## src/rtl/mem_access_ctrl_pkg.sv

```systemverilog
// mem_access_ctrl_pkg: state encoding and address-map defaults for the MEM-stage SRAM controller
package mem_access_ctrl_pkg;
    typedef enum logic [1:0] {IDLE, LO, HI, DONE} state_t;
    localparam logic [31:0] BASE_ADDR_DEF = 32'd1024;
    localparam int CNT_W = 4;
endpackage

```

## src/rtl/mem_access_ctrl_wait_counter.sv

```systemverilog
// mem_access_ctrl_wait_counter: loadable down-counter that paces each halfword transfer
module mem_access_ctrl_wait_counter
    import mem_access_ctrl_pkg::*;
(
    input  logic             clk,
    input  logic             rst,
    input  logic             load,
    input  logic             dec,
    input  logic [CNT_W-1:0] load_val,
    output logic             zero
);
    logic [CNT_W-1:0] cnt;
    always_ff @(posedge clk)
        if (!rst) cnt <= '0;
        else if (load) cnt <= load_val;
        else if (dec && !zero) cnt <= cnt - 1'b1;
    assign zero = cnt == '0;
endmodule

```

## src/rtl/mem_access_ctrl.sv

```systemverilog
// mem_access_ctrl: splits one 32-bit load/store into two 16-bit SRAM transfers, freezing the pipeline meanwhile
module mem_access_ctrl
    import mem_access_ctrl_pkg::*;
#(
    parameter logic [31:0] BASE_ADDR = BASE_ADDR_DEF,
    parameter int          SRAM_AW   = 18,
    parameter int          WAIT_CYC  = 1
) (
    input  logic               clk,
    input  logic               rst,
    input  logic               mem_read,
    input  logic               mem_write,
    input  logic [31:0]        alu_result,
    input  logic [31:0]        val_Rm,
    output logic               freeze,
    output logic [31:0]        mem_rdata,
    output logic               done,
    output logic [SRAM_AW-1:0] sram_addr,
    output logic               sram_we_n,
    output logic [15:0]        sram_dq_out,
    output logic               sram_dq_oe,
    input  logic [15:0]        sram_dq_in
);
    state_t state, nxt;
    logic req, zero, busy, start, xfer_n, st_n, is_store, is_load, unused_off;
    logic [31:0] off, data, data_n;
    logic [SRAM_AW-2:0] hw, hw_n;
    logic [15:0] lo;

    assign req        = mem_read | mem_write;
    assign off        = alu_result - BASE_ADDR;
    assign unused_off = ^{off[31:SRAM_AW+1], off[1:0]};
    assign busy       = state == LO || state == HI;
    assign start      = state == IDLE && req;
    assign freeze     = rst && (start || busy);
    assign done       = state == DONE;

    // In IDLE the request is still on the inputs, so outputs for the first LO cycle come from them directly
    assign hw_n   = state == IDLE ? off[SRAM_AW:2] : hw;
    assign data_n = state == IDLE ? val_Rm : data;
    assign st_n   = state == IDLE ? mem_write : is_store;
    assign xfer_n = nxt == LO || nxt == HI;

    always_comb begin
        nxt = state;
        nxt = state == IDLE ? (req ? LO : IDLE) :
              state == LO   ? (zero ? HI : LO) :
              state == HI   ? (zero ? DONE : HI) : IDLE;
    end

    mem_access_ctrl_wait_counter u_wait (
        .clk      (clk),
        .rst      (rst),
        .load     (start || (state == LO && zero)),
        .dec      (busy && !zero),
        .load_val (CNT_W'(WAIT_CYC)),
        .zero     (zero)
    );

    always_ff @(posedge clk)
        if (!rst) begin
            state       <= IDLE;
            mem_rdata   <= '0;
            sram_we_n   <= 1'b1;
            sram_dq_oe  <= 1'b0;
            sram_addr   <= '0;
            sram_dq_out <= '0;
        end else begin
            state      <= nxt;
            sram_we_n  <= !(xfer_n && st_n);
            sram_dq_oe <= xfer_n && st_n;
            if (xfer_n) begin
                sram_addr   <= {hw_n, nxt == HI};
                sram_dq_out <= nxt == HI ? data_n[31:16] : data_n[15:0];
            end
            if (state == HI && zero && is_load) mem_rdata <= {sram_dq_in, lo};
        end

    always_ff @(posedge clk) begin
        if (start) begin
            hw       <= off[SRAM_AW:2];
            data     <= val_Rm;
            is_store <= mem_write;
            is_load  <= mem_read && !mem_write;
        end
        if (state == LO && zero && is_load) lo <= sram_dq_in;
    end
endmodule

```

## config.mk

```make
export PLATFORM = asap7
export DESIGN_NAME = mem_access_ctrl
export DESIGN_NICKNAME = d
export VERILOG_FILES = /design/src/rtl/mem_access_ctrl_pkg.sv /design/src/rtl/mem_access_ctrl_wait_counter.sv /design/src/rtl/mem_access_ctrl.sv
export SDC_FILE = /design/constraint.sdc
export NUM_CORES = 1
export LEC_CHECK = 0
export ABC_AREA = 1
export BUFFER_PORTS_ARGS = -buffer_cell BUFx2_ASAP7_75t_R
export CORE_ASPECT_RATIO = 0.7
export CORE_MARGIN = 1.2
export CORE_UTILIZATION = 56
export CORNER = BC
export DETAILED_ROUTE_END_ITERATION = 8
export GPL_ROUTABILITY_DRIVEN = 0
export PLACE_DENSITY_LB_ADDON = 0.1
export SYNTH_ARGS = -nofsm -noshare
export SYNTH_HDL_FRONTEND = slang
export SYNTH_SLANG_ARGS = --single-unit
```

## constraint.sdc

```tcl
# times in ps, capacitances in fF
create_clock -name clk -period 250 [get_ports clk]
set_input_delay 25 -clock clk [delete_from_list [all_inputs] [get_ports clk]]
set_output_delay 25 -clock clk [all_outputs]
set_load 0.5 [all_outputs]
```

## asap7_excerpts/config.mk

```make
# Some lines of asap7/config.mk
# A value set with ?= is a default, which the design's own settings replace.
export DONT_USE_CELLS          = *x1p*_ASAP7* *xp*_ASAP7*
export DONT_USE_CELLS          += SDF* ICG*
export IO_PLACER_H             ?= M4
export IO_PLACER_V             ?= M5
export PLACE_DENSITY ?= 0.60
export MIN_ROUTING_LAYER       ?= M2
export MIN_CLK_ROUTING_LAYER   ?= M4
export MAX_ROUTING_LAYER       ?= M7
```

## asap7_excerpts/tech.lef

```lef
# Some lines of asap7/lef/asap7_tech_1x_201209.lef
LAYER M2
  TYPE ROUTING ;
  DIRECTION HORIZONTAL ;
  WIDTH 0.018 ;
  PITCH 0.045 0.036 ;
END M2
LAYER M3
  TYPE ROUTING ;
  DIRECTION VERTICAL ;
  PITCH 0.036 ;
  WIDTH 0.018 ;
END M3
LAYER M4
  TYPE ROUTING ;
  DIRECTION HORIZONTAL ;
  PITCH 0.048 ;
  WIDTH 0.024 ;
END M4
LAYER M5
  TYPE ROUTING ;
  DIRECTION VERTICAL ;
  PITCH 0.048 ;
  WIDTH 0.024 ;
END M5
LAYER M6
  TYPE ROUTING ;
  DIRECTION HORIZONTAL ;
  PITCH 0.064 ;
  WIDTH 0.032 ;
END M6
LAYER M7
  TYPE ROUTING ;
  DIRECTION VERTICAL ;
  PITCH 0.064 ;
  WIDTH 0.032 ;
  TYPE ROUTING ;
  DIRECTION VERTICAL ;
END M7
# Some lines of asap7/lef/asap7sc7p5t_28_R_1x_220121a.lef
SITE asap7sc7p5t
  CLASS CORE ;
  SIZE 0.054 BY 0.270 ;
END asap7sc7p5t
```

## asap7_excerpts/setRC.tcl

```tcl
# Some lines of asap7/setRC.tcl
# Resistance in kohm and capacitance in fF, per um of wire. Final timing uses extracted values instead.
set_layer_rc -layer M2 -resistance 4.62311E-02 -capacitance 1.84542E-01
set_layer_rc -layer M3 -resistance 3.63251E-02 -capacitance 1.53955E-01
set_layer_rc -layer M4 -resistance 2.03083E-02 -capacitance 1.89434E-01
set_layer_rc -layer M5 -resistance 1.93005E-02 -capacitance 1.71593E-01
set_layer_rc -layer M6 -resistance 1.18619E-02 -capacitance 1.76146E-01
set_layer_rc -layer M7 -resistance 1.25311E-02 -capacitance 1.47030E-01
set_wire_rc -signal -resistance 3.23151E-02 -capacitance 1.73323E-01
set_wire_rc -clock -resistance 5.13971E-02 -capacitance 1.44549E-01
```

## asap7_excerpts/cells.lib

```liberty
/* An excerpt, not the whole library; the values are those that the flow read. Cells: for some kinds
   of gate, the type with the most instances after synthesis (run 1). It also covers part of the
   worst setup path after layout (run 1). Delay tables are given for some arcs of that path. Of an
   arc's conditions, only those that set its delay on the path are kept. Further tables are
   examples, with their first few index points only. Units and nominal conditions, the same in each
   file, are given once. Other cells, attributes and tables are omitted. */
/* asap7/lib/NLDM/asap7sc7p5t_AO_RVT_FF_nldm_211120.lib.gz */
library (asap7sc7p5t_AO_RVT_FF_nldm_211120) {
  delay_model : table_lookup;
  capacitive_load_unit (1,ff);
  leakage_power_unit : "1pW";
  time_unit : "1ps";
  voltage_unit : "1V";
  nom_temperature : 0;
  nom_voltage : 0.77;
  operating_conditions (PVT_0P77V_0C) {
    process : 1;
    temperature : 0;
    voltage : 0.77;
  }
  lu_table_template (delay_template_7x7_x1) {
    variable_1 : input_net_transition;
    variable_2 : total_output_net_capacitance;
  }
  cell (AOI21x1_ASAP7_75t_R) {
    area : 0.11664;
    pin (Y) {
      direction : output;
      function : "(!A1 * !B) + (!A2 * !B)";
      timing () {
        related_pin : "B";
        timing_sense : negative_unate;
        timing_type : combinational;
        when : "(A1 * !A2)";
        cell_rise (delay_template_7x7_x1) {
          index_1 ("5, 10, 20, 40, 80, 160, 320");
          index_2 ("0.36, 0.72, 1.44, 2.88, 5.76, 11.52, 23.04");
          values ( \
            "6.58224, 7.57425, 9.47029, 13.229, 20.5693, 35.1955, 64.3612", \
            "8.05003, 9.04459, 10.9626, 14.6989, 22.0752, 36.696, 65.8836", \
            "10.1169, 11.4443, 13.8547, 17.8818, 25.2913, 39.8242, 68.9943", \
            "12.9424, 14.6526, 17.8209, 23.0963, 31.6689, 46.3363, 75.462", \
            "16.785, 19.029, 23.0274, 29.9133, 41.2563, 59.0409, 88.1461", \
            "22.3696, 25.2988, 30.3598, 39.3327, 54.1722, 77.5126, 113.554", \
            "30.5717, 34.2711, 40.972, 52.4448, 71.599, 102.22, 149.492" \
          );
        }
      }
    }
    pin (A1) {
      direction : input;
      capacitance : 1.23979;
    }
    pin (A2) {
      direction : input;
      capacitance : 1.08977;
    }
    pin (B) {
      direction : input;
      capacitance : 1.24162;
    }
  }
}
/* asap7/lib/NLDM/asap7sc7p5t_INVBUF_RVT_FF_nldm_220122.lib.gz */
library (asap7sc7p5t_INVBUF_RVT_FF_nldm_211120) {
  cell (INVx1_ASAP7_75t_R) {
    area : 0.04374;
    leakage_power () {
      value : 32.6162;
    }
    pin (Y) {
      direction : output;
      function : "!A";
    }
    pin (A) {
      direction : input;
      capacitance : 0.683716;
    }
  }
}
/* asap7/lib/NLDM/asap7sc7p5t_OA_RVT_FF_nldm_211120.lib.gz */
library (asap7sc7p5t_OA_RVT_FF_nldm_211120) {
  cell (OA21x2_ASAP7_75t_R) {
    area : 0.10206;
    leakage_power () {
      value : 118.393;
    }
    pin (Y) {
      direction : output;
      function : "(A1 * B) + (A2 * B)";
    }
    pin (A1) {
      direction : input;
      capacitance : 0.618357;
    }
    pin (A2) {
      direction : input;
      capacitance : 0.64849;
    }
    pin (B) {
      direction : input;
      capacitance : 0.636321;
    }
  }
}
/* asap7/lib/NLDM/asap7sc7p5t_SIMPLE_RVT_FF_nldm_211120.lib.gz */
library (asap7sc7p5t_SIMPLE_RVT_FF_nldm_250407) {
  lu_table_template (delay_template_7x7) {
    variable_1 : input_net_transition;
    variable_2 : total_output_net_capacitance;
  }
  cell (NAND2x1_ASAP7_75t_R) {
    area : 0.08748;
    cell_leakage_power : 73.0228;
    leakage_power () {
      value : 73.0228;
    }
    pin (Y) {
      direction : output;
      function : "(!A) + (!B)";
    }
    pin (A) {
      direction : input;
      capacitance : 1.07898;
    }
    pin (B) {
      direction : input;
      capacitance : 1.08055;
    }
  }
  cell (NAND2x2_ASAP7_75t_R) {
    area : 0.1458;
    pin (Y) {
      direction : output;
      function : "(!A) + (!B)";
      timing () {
        related_pin : "A";
        timing_sense : negative_unate;
        timing_type : combinational;
        cell_fall (delay_template_7x7) {
          index_1 ("5, 10, 20, 40, 80, 160, 320");
          index_2 ("1.44, 2.88, 5.76, 11.52, 23.04, 46.08, 92.16");
          values ( \
            "5.64315, 7.15703, 10.1113, 15.9659, 27.6464, 50.9501, 97.5674", \
            "6.47203, 8.15721, 11.1602, 17.0432, 28.7303, 52.0622, 98.6618", \
            "7.55502, 9.50071, 12.9205, 19.0294, 30.757, 54.0853, 100.771", \
            "8.84472, 11.3247, 15.4334, 22.4071, 34.7201, 58.1157, 104.785", \
            "9.82737, 13.1816, 18.6241, 27.1977, 41.3642, 66.0782, 112.858", \
            "9.48937, 14.1898, 21.6248, 33.0977, 50.7967, 79.3096, 128.75", \
            "6.15772, 12.6646, 22.8923, 38.6075, 62.0056, 97.6461, 154.945" \
          );
        }
      }
    }
    pin (A) {
      direction : input;
      capacitance : 2.09909;
    }
    pin (B) {
      direction : input;
      capacitance : 2.22176;
    }
  }
  cell (NOR2x2_ASAP7_75t_R) {
    area : 0.1458;
    pin (Y) {
      direction : output;
      function : "(!A * !B)";
      timing () {
        related_pin : "A";
        timing_sense : negative_unate;
        timing_type : combinational;
        cell_fall (delay_template_7x7) {
          index_1 ("5, 10, 20, 40, 80, 160, 320");
          index_2 ("1.44, 2.88, 5.76, 11.52, 23.04, 46.08, 92.16");
          values ( \
            "6.93264, 8.73211, 12.1946, 18.9811, 32.4361, 59.2911, 112.931", \
            "8.44666, 10.2645, 13.7471, 20.5541, 34.041, 60.8854, 114.546", \
            "10.7156, 13.02, 16.8879, 23.7455, 37.2477, 64.1424, 117.774", \
            "13.7775, 16.8085, 21.8272, 29.9906, 43.7167, 70.5953, 124.258", \
            "17.9366, 21.8517, 28.4557, 39.1611, 55.9979, 83.5882, 137.283", \
            "23.6692, 28.6913, 37.2894, 51.4539, 73.5418, 107.884, 163.325", \
            "31.7071, 38.2692, 49.5177, 67.7089, 96.9505, 142.348, 211.687" \
          );
        }
      }
    }
    pin (A) {
      direction : input;
      capacitance : 2.10831;
    }
    pin (B) {
      direction : input;
      capacitance : 2.22658;
    }
  }
}
/* asap7/lib/NLDM/asap7sc7p5t_SEQ_RVT_FF_nldm_220123.lib */
library (asap7sc7p5t_SEQ_RVT_FF_nldm_220123) {
  power_lut_template (passive_power_template_7x1) {
    variable_1 : input_transition_time;
  }
  cell (DFFHQNx1_ASAP7_75t_R) {
    area : 0.2916;
    leakage_power () {
      value : 150.698;
    }
    pin (QN) {
      direction : output;
      function : "IQN";
    }
    pin (CLK) {
      direction : input;
      capacitance : 0.52201;
      internal_power () {
        when : "(!D * !QN)";
        fall_power (passive_power_template_7x1) {
          index_1 ("5, 10");
          values ( \
            "0.729938, 0.724046" \
          );
        }
      }
    }
    pin (D) {
      direction : input;
      capacitance : 0.62135;
    }
    ff (IQN,IQNN) {
      clocked_on : "CLK";
      next_state : "!D";
    }
  }
}
```

The excerpt's cells in the synthesized netlist (run 1):

Instances and area
* DFFHQNx1: count 141, area of all instances 41.116 sq um
* INVx1: count 92, area of all instances 4.024 sq um
* OA21x2: count 89, area of all instances 9.083 sq um
* NAND2x1: count 82, area of all instances 7.173 sq um
* AOI21x1: count 75, area of all instances 8.748 sq um
* NOR2x2: count 5, area of all instances 0.729 sq um
* NAND2x2: count 3, area of all instances 0.437 sq um
* types not in the excerpt (20): count 257, area of all instances 24.013 sq um
* total: count 744, area of all instances 95.324 sq um

Slew, load and delay along the final worst setup path (run 1):

Extracted parasitics: loads include the wires, and delays are computed at the effective capacitance, not at the whole load.

* path kind: reg-to-reg
* clock arrival at the launching flip-flop: 62.4 ps

Arcs
* DFFHQNx1: arc CLK to QN, edges rise to fall, input wire delay 0.0 ps, input slew 10.7 ps, fanout 5, load 7.77 fF, arc delay 57.1 ps
* NAND2x2: arc B to Y, edges fall to rise, input wire delay 0.4 ps, input slew 49.6 ps, fanout 8, load 10.15 fF, arc delay 31.7 ps
* NOR2x2: arc A to Y, edges rise to fall, input wire delay 1.4 ps, input slew 44.0 ps, fanout 6, load 6.28 fF, arc delay 23.0 ps
* AOI21x1: arc B to Y, edges fall to rise, input wire delay 0.6 ps, input slew 27.9 ps, fanout 3, load 4.24 fF, arc delay 23.6 ps
* NAND2x2: arc A to Y, edges rise to fall, input wire delay 0.3 ps, input slew 33.3 ps, fanout 3, load 3.53 fF, arc delay 11.5 ps
* BUFx3: arc A to Y, edges fall to fall, input wire delay 0.2 ps, input slew 14.5 ps, fanout 27, load 28.11 fF, arc delay 32.7 ps
* AO21x1: arc A1 to Y, edges fall to fall, input wire delay 8.7 ps, input slew 60.9 ps, fanout 1, load 1.38 fF, arc delay 28.0 ps
* AOI21x1: arc B to Y, edges fall to rise, input wire delay 0.1 ps, input slew 11.6 ps, fanout 1, load 0.81 fF, arc delay 9.7 ps

* arrival time: 291.5 ps
* required time: 302.2 ps
* setup slack: 10.7 ps

==> impl_metrics.yaml, run 1 <==
outcome:
  status: "finished, final reports clean"
global_routing:
  grt_overflow: 0
  track_usage: 0.09861
  grt_max_degree: 65
  grt_pass1_vias: 6844
  grt_pass1_wl_mm: 3.137
power:
  p_seq_frac: 0.376
  powerDensity_nw_per_um2: 34180
  p_clk_frac: 0.243
  p_leak_nw: 73.05
  p_sw_w: 0.001394
  vdd_drop_max_uv: 13880
  power.internal_w: 0.002819
  switching_share: 0.3308
  pwr-share-comb: 0.381
routing:
  wl_m3_um: 918
  vias: 7152
  wire_per_inst_um: 1.731
  vias_per_cell: 6.380
  drt_wl_total_mm: 1.940
  ant_nets: 0
  dr.pass1.iters: 3
  drtIter0Drc: 106
  dr_wl_m4_um: 178
  m2Wirelength_um: 755
  drc: 0
clock_network:
  numClockSinks: 141
  h-tree-depth: 4
  cts.clk_slew.worst_paths_ps: 13
  clockBufferDepth: 2
  cts_made_buffers: 17
  cts_tree: "built"
  postCtsSetupBuffers: 0
  root_buffer: "BUFx4"
  clkLatencyLatePin_ps: 64
timing:
  final_hold_viol_count: 0
  fin_crit_ps: 239.3
  max_slew_margin: 0.6217
  tightest_slew_ps: 121.0
  skew_ps: 5.124
  timing.final.max_slew_violations: 0
  rsz0062_at_grt: "no"
  fin_setup_tns_ps: 0
  period_share: 0.9572
  fmax_mhz: 4179
  setup_viol: 0
  holdWs_ps: 1.342
layout:
  n_fill_cell: 806
  drive_gt1_frac: 0.4458
  syn2layout_area_growth_pct: 29.31
  final_core_utilization: 0.7527
  nNetsFinal: 1114
  antenna_cells: 0
yosys:
  syn_area_per_cell_um2: 0.1281
  synth_fa_ha_area_frac: 0
  synth_comb_area_leader: "compound AO/OA/AOI/OAI gates"
  netlist_area_um2: 95.32
  synth-simple-area-share: 0.1693
  yosys_warnings: 1
  synthArstFlopShare: 0
  ys_seq_area_frac: 0.4313
  ys_ff_latch: 141
  synthCells: 744
  netlist-cell-type-count: 27
  synth_compound_area_frac: 0.3019
  synthFlopType: "DFFHQNx1"
  synth_xor_area_frac: 0.01009
  synth_nets: 828
critical_path:
  r2r_cells: 7
  r2r_end: "sram_addr[4]"
  crit_path_start_kind: "flop"
  end_kind: "flop"
  startpoint: "state[0]"
  crit_fanout: 27
  r2r_start: "state[0]"
  rrSetupSlack_ps: 11
  critPathKind: "flop to flop"
  arrival_ps: 291
  crit_path_end: "sram_addr[4]"
  worstPathRequired_ps: 302
placed_design:
  dp_hpwl_mm: 1.266
  port_buffers: 138
floorplanning:
  core_area_um2: 163.8
  die_y_um: 13.32
  start_util: 0.5821
  dieArea_um2: 239.6
  io_pins: 154
  fp.dieW_um: 17.99
  rows: 39
min_path:
  hp-class: "input pin to flop"
flow_run:
  max-cap-violations: 0
[stage by stage]
stage / std cells / cell area, um2 / worst slack, ps / total power (W)
6_report: 1121 / 123.3 / 10.69 / 0.004213
5_1_grt: 1121 / 123.3 / 3.016 / 0.004347
4_1_cts: 1089 / 120.9 / 5.690 / 0.004209
3_5_place_dp: 927 / 105.2 / 9.304 / 0.003139
3_3_place_gp: 927 / 105.2 / 12.20 / 0.003118
2_1_floorplan: 744 / 95.32 / 44.65 / 0.002909
[state kept, by name, indices dropped and copies added (netlist names)]
name,flops
data,32
mem_rdata,32
sram_addr,18
hw,17
lo,16
sram_dq_out,16
u_wait.cnt,4
state,2
is_load,1
is_store,1
sram_dq_oe,1
sram_we_n,1
[cell usage in the layout (no fill, tap or decap)]
cell and count:
BUFx2 301, DFFHQNx1 140, INVx1 92, OA21x2 89
NAND2x1 82, AO21x1 79, AOI21x1 75, NOR2x1 69
OAI21x1 32, BUFx10 16, BUFx3 9, AND2x2 7
NOR2x2 6, XOR2x2 5, INVx2 4, INVx3 4
BUFx4f 4, BUFx6f 4, NAND2x2 3, OR4x1 3
AND3x1 3, BUFx24 3, BUFx12 3, BUFx4 2
OR2x2 1, AO22x1 1, AOI211x1 1, NOR3x2 1
OR5x1 1, XNOR2x2 1, INVx5 1, DFFHQNx2 1
[synthesized netlist by cell type (2+ instances only)]
| cell type | number | area (um2) |
|---|---|---|
| OR4x1 | 3 | 0.3062 |
| INVx2 | 4 | 0.2333 |
| AND2x2 | 7 | 0.6124 |
| INVx1 | 92 | 4.024 |
| BUFx2 | 36 | 2.624 |
| AOI21x1 | 75 | 8.748 |
| OAI21x1 | 32 | 3.732 |
| BUFx3 | 5 | 0.4374 |
| OA21x2 | 89 | 9.083 |
| AO21x1 | 79 | 6.911 |
| BUFx4f | 2 | 0.2333 |
| NAND2x2 | 3 | 0.4374 |
| AND3x1 | 3 | 0.2624 |
| NOR2x2 | 5 | 0.7290 |
| BUFx6f | 3 | 0.4374 |
| NAND2x1 | 82 | 7.173 |
| XOR2x2 | 5 | 0.8019 |
| NOR2x1 | 70 | 6.124 |
| DFFHQNx1 | 141 | 41.12 |
[worst min-delay path by stage]
stage / startpoint / slack (ps) / depth (start not counted) / endpoint
floorplan: mem_read / 28 / 2 / is_load
global placement: hw[14] / 34 / 1 / hw[14]
detailed placement: hw[13] / 35 / 1 / hw[13]
CTS: val_Rm[8] / 0.02 / 4 / data[8]
global route: val_Rm[25] / -0.7 / 4 / data[25]
finish: val_Rm[2] / 1 / 4 / data[2]
[cells by family after synthesis]
family          count (synthesis)
xor+xnor                        6
simple gates                  176
compound gates                277
flops                         141
buf+inv                       144
[power by group through the flow]
| stage | Combinational (W) | Clock, W | Sequential (W) |
|---|---|---|---|
| after detailed placement | 0.00153 | 0 | 0.00161 |
| after global placement | 0.00151 | 0 | 0.00161 |
| after CTS | 0.00160 | 0.00103 | 0.00159 |
| final | 0.00161 | 0.00102 | 0.00158 |
| after floorplan | 0.00132 | 0 | 0.00159 |
| after global routing | 0.00169 | 0.00106 | 0.00160 |
[timing repair]
action / CTS / global route
endpoints found under the hold margin: 99 / 39
endpoints found under the setup margin: 0 / 4
resized for setup: 0 / 2
hold buffers: 130 / 32
[routing by layer]
| layer | vias up | GRT usage | share of wire |
|---|---|---|---|
| M2 | 3713 | 0.2227 | 0.39 |
| M4 | 99 | 0.03452 | 0.092 |
| M3 | 378 | 0.1919 | 0.47 |
| M5 | 0 | 0.03342 | 0.045 |
| M6 | 0 | 0 | 0 |
| M1 | 2962 | - | - |
| M7 | - | 0 | 0 |
[worst max-delay path, stage by stage, from the launching register on]
cell,delay [ps]
DFFHQNx1,57
NAND2x2,32
NOR2x2,23
AOI21x1,24
NAND2x2,12
BUFx3,33
AO21x1,28
AOI21x1,10
[layout make-up]
type                            count  area [um2]  share of cell area
Clock buffer                       28       5.919             0.04802
Timing Repair Buffer              314       23.34              0.1894
Tap cell                           78       2.274             0.01845
Sequential cell                   141       41.13              0.3337
Inverter                           97       4.330             0.03513
Clock inverter                      4      0.3208            0.002602
Multi-Input combinational cell    459       45.94              0.3727
(Power assumes the default switching activity.)
==> run 2: changes to the inputs <==
Settings changed: CORE_UTILIZATION 56 to 60.
Clock period 250 ps to 288 ps, I/O delays scaled along.
==> impl_metrics.yaml, run 2 (synthesis results as in run 1) <==
layout:
  nNetsFinal: 1071
  antenna_cells: 0
  reg.largest.list: "data (32), mem_rdata (32), sram_addr (18)"
  layout_common_cells: "BUFx2 (258), DFFHQNx1 (139), INVx1 (92)"
  syn2layout_area_growth_pct: 25.83
  fin_area_um2: 120.0
  final_common_cell: "BUFx2"
  drive_gt1_frac: 0.4230
  final_core_utilization: 0.7788
critical_path:
  crit_path_max_incr_delay_ps: 57
  cpMaxStageDelayCell: "DFFHQNx2"
  critPathKind: "flop to output port"
  path_buf_inv: 2
  worstPathCellList: "NAND2x2, NOR2x2, BUFx6f, OA21x2, BUFx2"
  worstPathRequired_ps: 259
  crit_family: "flip-flops"
  arrival_ps: 241
  crit_fanout: 46
  crit_path_start_kind: "flop"
  end_kind: "output port"
placed_design:
  placed_area_um2: 104.9
  dp_hpwl_mm: 1.275
  port_buffers: 138
  pre_cts_slack_ps: 32.91
min_path:
  hp-class: "input pin to flop"
global_routing:
  grt_pass1_wl_mm: 3.157
  busiest_layer: "M2"
  grt_max_degree: 70
  use_m4: 0.04215
  grt_overflow: 0
  use_m3: 0.2096
  m2_usage: 0.2435
  grt_pass1_vias: 6737
  track_usage: 0.1078
floorplanning:
  io_pins: 154
  fp.dieW_um: 17.47
  start_util: 0.6189
  dieArea_um2: 226.1
  core_area_um2: 154.0
  die_y_um: 12.95
  rows: 38
timing:
  max_slew_margin: 0.3928
  fin_setup_tns_ps: 0
  tightest_slew_ps: 194.3
  skew_ps: 4.755
  fin_crit_ps: 269.7
  rsz0062_at_grt: "no"
  setup_viol: 0
  final_hold_viol_count: 0
  setup_ws_ps: 18.34
  timing.final.max_slew_violations: 0
  fmax_mhz: 3708
  period_share: 0.9363
outcome:
  status: "finished, final reports clean"
power:
  pwr-share-comb: 0.377
  p_leak_nw: 71.18
  switching_share: 0.3326
  p_sw_w: 0.001209
  power.internal_w: 0.002426
  powerDensity_nw_per_um2: 30300
  vdd_drop_max_uv: 9967
  p_seq_frac: 0.379
  p_clk_frac: 0.244
routing:
  ant_nets: 0
  drt_wl_total_mm: 1.958
  drc: 0
  vias: 7159
  drtIter0Drc: 84
  vias_per_cell: 6.653
  wire_per_inst_um: 1.820
  dr.pass1.iters: 4
clock_network:
  clkLatencyLatePin_ps: 63
  clockBufferDepth: 2
  root_buffer: "BUFx4"
  numClockSinks: 141
  h-tree-depth: 4
  cts.clk_slew.worst_paths_ps: 13
  cts_made_buffers: 17
  cts_tree: "built"
  postCtsSetupBuffers: 0
flow_run:
  max-cap-violations: 0
-- run 2: layout make-up --
class,count,area [um2]
Fill cell,722,34.07
Clock inverter,4,0.3208
Inverter,97,4.330
Timing Repair Buffer,271,20.08
Multi-Input combinational cell,459,45.94
Clock buffer,28,5.919
Sequential cell,141,41.14
Tap cell,76,2.216
-- run 2: worst paths after layout --
kind                    end  slack [ps]  cells after the start            from
min reg2reg          hw[14]          35                      1          hw[14]
max reg2reg  sram_dq_out[7]          37                      9        state[1]
min                  hw[14]           2                      5  alu_result[16]
max                  freeze          18                      5        state[1]
-- run 2: power by group through the flow --
stage,combinational [W],sequential (W),clock (W)
after global placement,0.00131,0.00139,0
after floorplan,0.00115,0.00138,0
after CTS,0.00136,0.00138,0.000890
final,0.00137,0.00138,0.000888
after detailed placement,0.00132,0.00140,0
after global routing,0.00143,0.00139,0.000917
-- run 2: timing repair --
| action | 4_1_cts | 5_1_grt |
|---|---|---|
| endpoints found under the hold margin | 93 | 3 |
| endpoints found under the setup margin | 1 | 1 |
| hold buffers | 117 | 2 |
| gates resized for setup | 3 | 3 |
-- run 2: routing by layer --
| metal | wire length [um] | up-vias |
|---|---|---|
| M7 | 0 | - |
| M6 | 0 | 0 |
| M5 | 76 | 0 |
| M4 | 209 | 93 |
| M3 | 926 | 454 |
| M2 | 746 | 3736 |
| M1 | - | 2876 |
-- run 2: worst reg2reg max path, stage delays in order, from the launching register on --
cell and delay (ps):
DFFHQNx2 57, INVx2 13, NOR2x2 17, NOR2x2 18, NOR2x2 13, INVx2 12
NAND2x2 19, INVx3 48, AOI21x1 31, AOI21x1 12
-- run 2: through the flow --
stage	hold WS, ps	total power (W)	std cells
final	1.925	0.003635	1076
after global routing	0.1404	0.003742	1076
after floorplan	31.58	0.002526	744
after detailed placement	34.78	0.002722	925
after global placement	34.47	0.002701	925
after CTS	0.1852	0.003630	1074
==> run 3: changes to the inputs <==
Settings changed: CORE_UTILIZATION 60 to 56.
Clock period 288 ps to 300 ps, I/O delays scaled along.
==> impl_metrics.yaml, run 3 (synthesis results as in run 1) <==
outcome:
  status: "finished, final reports clean"
clock_network:
  numClockSinks: 141
  cts_tree: "built"
  root_buffer: "BUFx4"
  cts.clk_slew.worst_paths_ps: 11
  h-tree-depth: 4
  clockBufferDepth: 2
  cts_made_buffers: 17
  clkLatencyLatePin_ps: 61
routing:
  vias_per_cell: 6.530
  m2Wirelength_um: 746
  vias: 7000
  top_layer_used: "M5"
  wl_m3_um: 874
  ant_nets: 0
  drt_wl_total_mm: 1.880
  wire_per_inst_um: 1.754
  drtIter0Drc: 125
  dr_wl_m4_um: 170
  dr.pass1.iters: 3
  drc: 0
critical_path:
  end_kind: "output port"
  worstPathCellList: "NAND2x2, NOR2x2, BUFx4, OA21x2, BUFx2"
  cp_num_cells: 5
  cpMaxStageDelayCell: "DFFHQNx1"
  crit_path_max_incr_delay_ps: 60
  crit_fanout: 48
  crit_family: "flip-flops"
  r2r_cells: 9
  worstPathRequired_ps: 270
  crit_path_start_kind: "flop"
  path_buf_inv: 2
  arrival_ps: 243
  critPathKind: "flop to output port"
floorplanning:
  die_y_um: 13.32
  core_area_um2: 163.8
  io_pins: 154
  start_util: 0.5821
  dieArea_um2: 239.6
  rows: 39
  fp.dieW_um: 17.99
placed_design:
  dp_cells: 924
  dp_hpwl_mm: 1.271
  port_buffers: 138
global_routing:
  grt_max_degree: 61
  grt_overflow: 0
  track_usage: 0.09625
  grt_pass1_vias: 6729
  grt_pass1_wl_mm: 3.060
timing:
  timing.final.max_slew_violations: 0
  final_hold_viol_count: 0
  holdWs_ps: 3.308
  rsz0062_at_grt: "no"
  period_share: 0.9092
  tightest_slew_ps: 137.1
  fin_setup_tns_ps: 0
  setup_viol: 0
  fmax_mhz: 3666
  skew_ps: 3.480
  fin_crit_ps: 272.8
  max_slew_margin: 0.5715
power:
  p_leak_nw: 70.35
  vdd_drop_max_uv: 10340
  powerDensity_nw_per_um2: 28650
  total_power_w: 0.003418
layout:
  layout_common_cells: "BUFx2 (259), DFFHQNx1 (141), INVx1 (92)"
  reg.largest.list: "data (32), mem_rdata (32), sram_addr (18)"
  stdcell_count: 1072
  final_common_cell: "BUFx2"
  antenna_cells: 0
  nNetsFinal: 1068
  drive_gt1_frac: 0.4175
  final_core_utilization: 0.7284
  syn2layout_area_growth_pct: 25.13
flow_run:
  max-cap-violations: 0
min_path:
  hp-class: "input pin to flop"
  min_path_cells: 5
==> run 3: cell count changes in the layout (fill, tap and decap cells not counted), moves of 2 or more <==
cell,delta
BUFx3,-5
BUFx4f,-3
BUFx6f,+2
DFFHQNx1,+2
DFFHQNx2,-2
==> run 3: through the flow <==
step	worst slack [ps]	area [um2]
global placement	34.65	104.9
finish	27.25	119.3
floorplan	94.65	95.32
global route	16.33	119.3
detailed placement	33.85	104.9
CTS	17.62	119.3
==> run 3: final cells by class <==
type                    count  area, um2
clock buffers              27      5.511
clock inverters             2     0.1458
repair buffers            268      19.96
multi-input cells         459      45.94
fillers                   824      44.48
well taps                  78      2.274
inverters                  97      4.330
flip-flops and latches    141      41.12
==> run 3: power breakdown <==
group	switching, W	internal, W
clock network	0.000276	0.000515
logic	0.000693	0.000614
registers	0.000164	0.00115
total	0.00113	0.00228
==> run 3: path summary, 6_finish.rpt <==
check                 start  slack, ps            end
min          sram_dq_in[14]          3  mem_rdata[30]
max                state[1]         27         freeze
min reg2reg          hw[14]         35         hw[14]
max reg2reg        state[1]         35  sram_addr[16]
==> run 3: metal layers <==
layer	GRT usage	up-vias
M1	-	2867
M2	0.2179	3686
M3	0.1854	354
M4	0.03550	93
M5	0.03258	0
M6	0	0
M7	0	-
==> run 3: repair_timing <==
item | CTS | global route
hold buffers | 118 | 0
setup buffers | 1 | 0
gates resized for setup | 1 | 0
setup endpoints to repair | 1 | 0
hold endpoints to repair | 83 | 0
==> run 3: tightest hold or removal path: stages <==
cell and delay, ps:
BUFx2 10, BUFx2 13, INVx1 5, AO21x1 13, AOI21x1 5
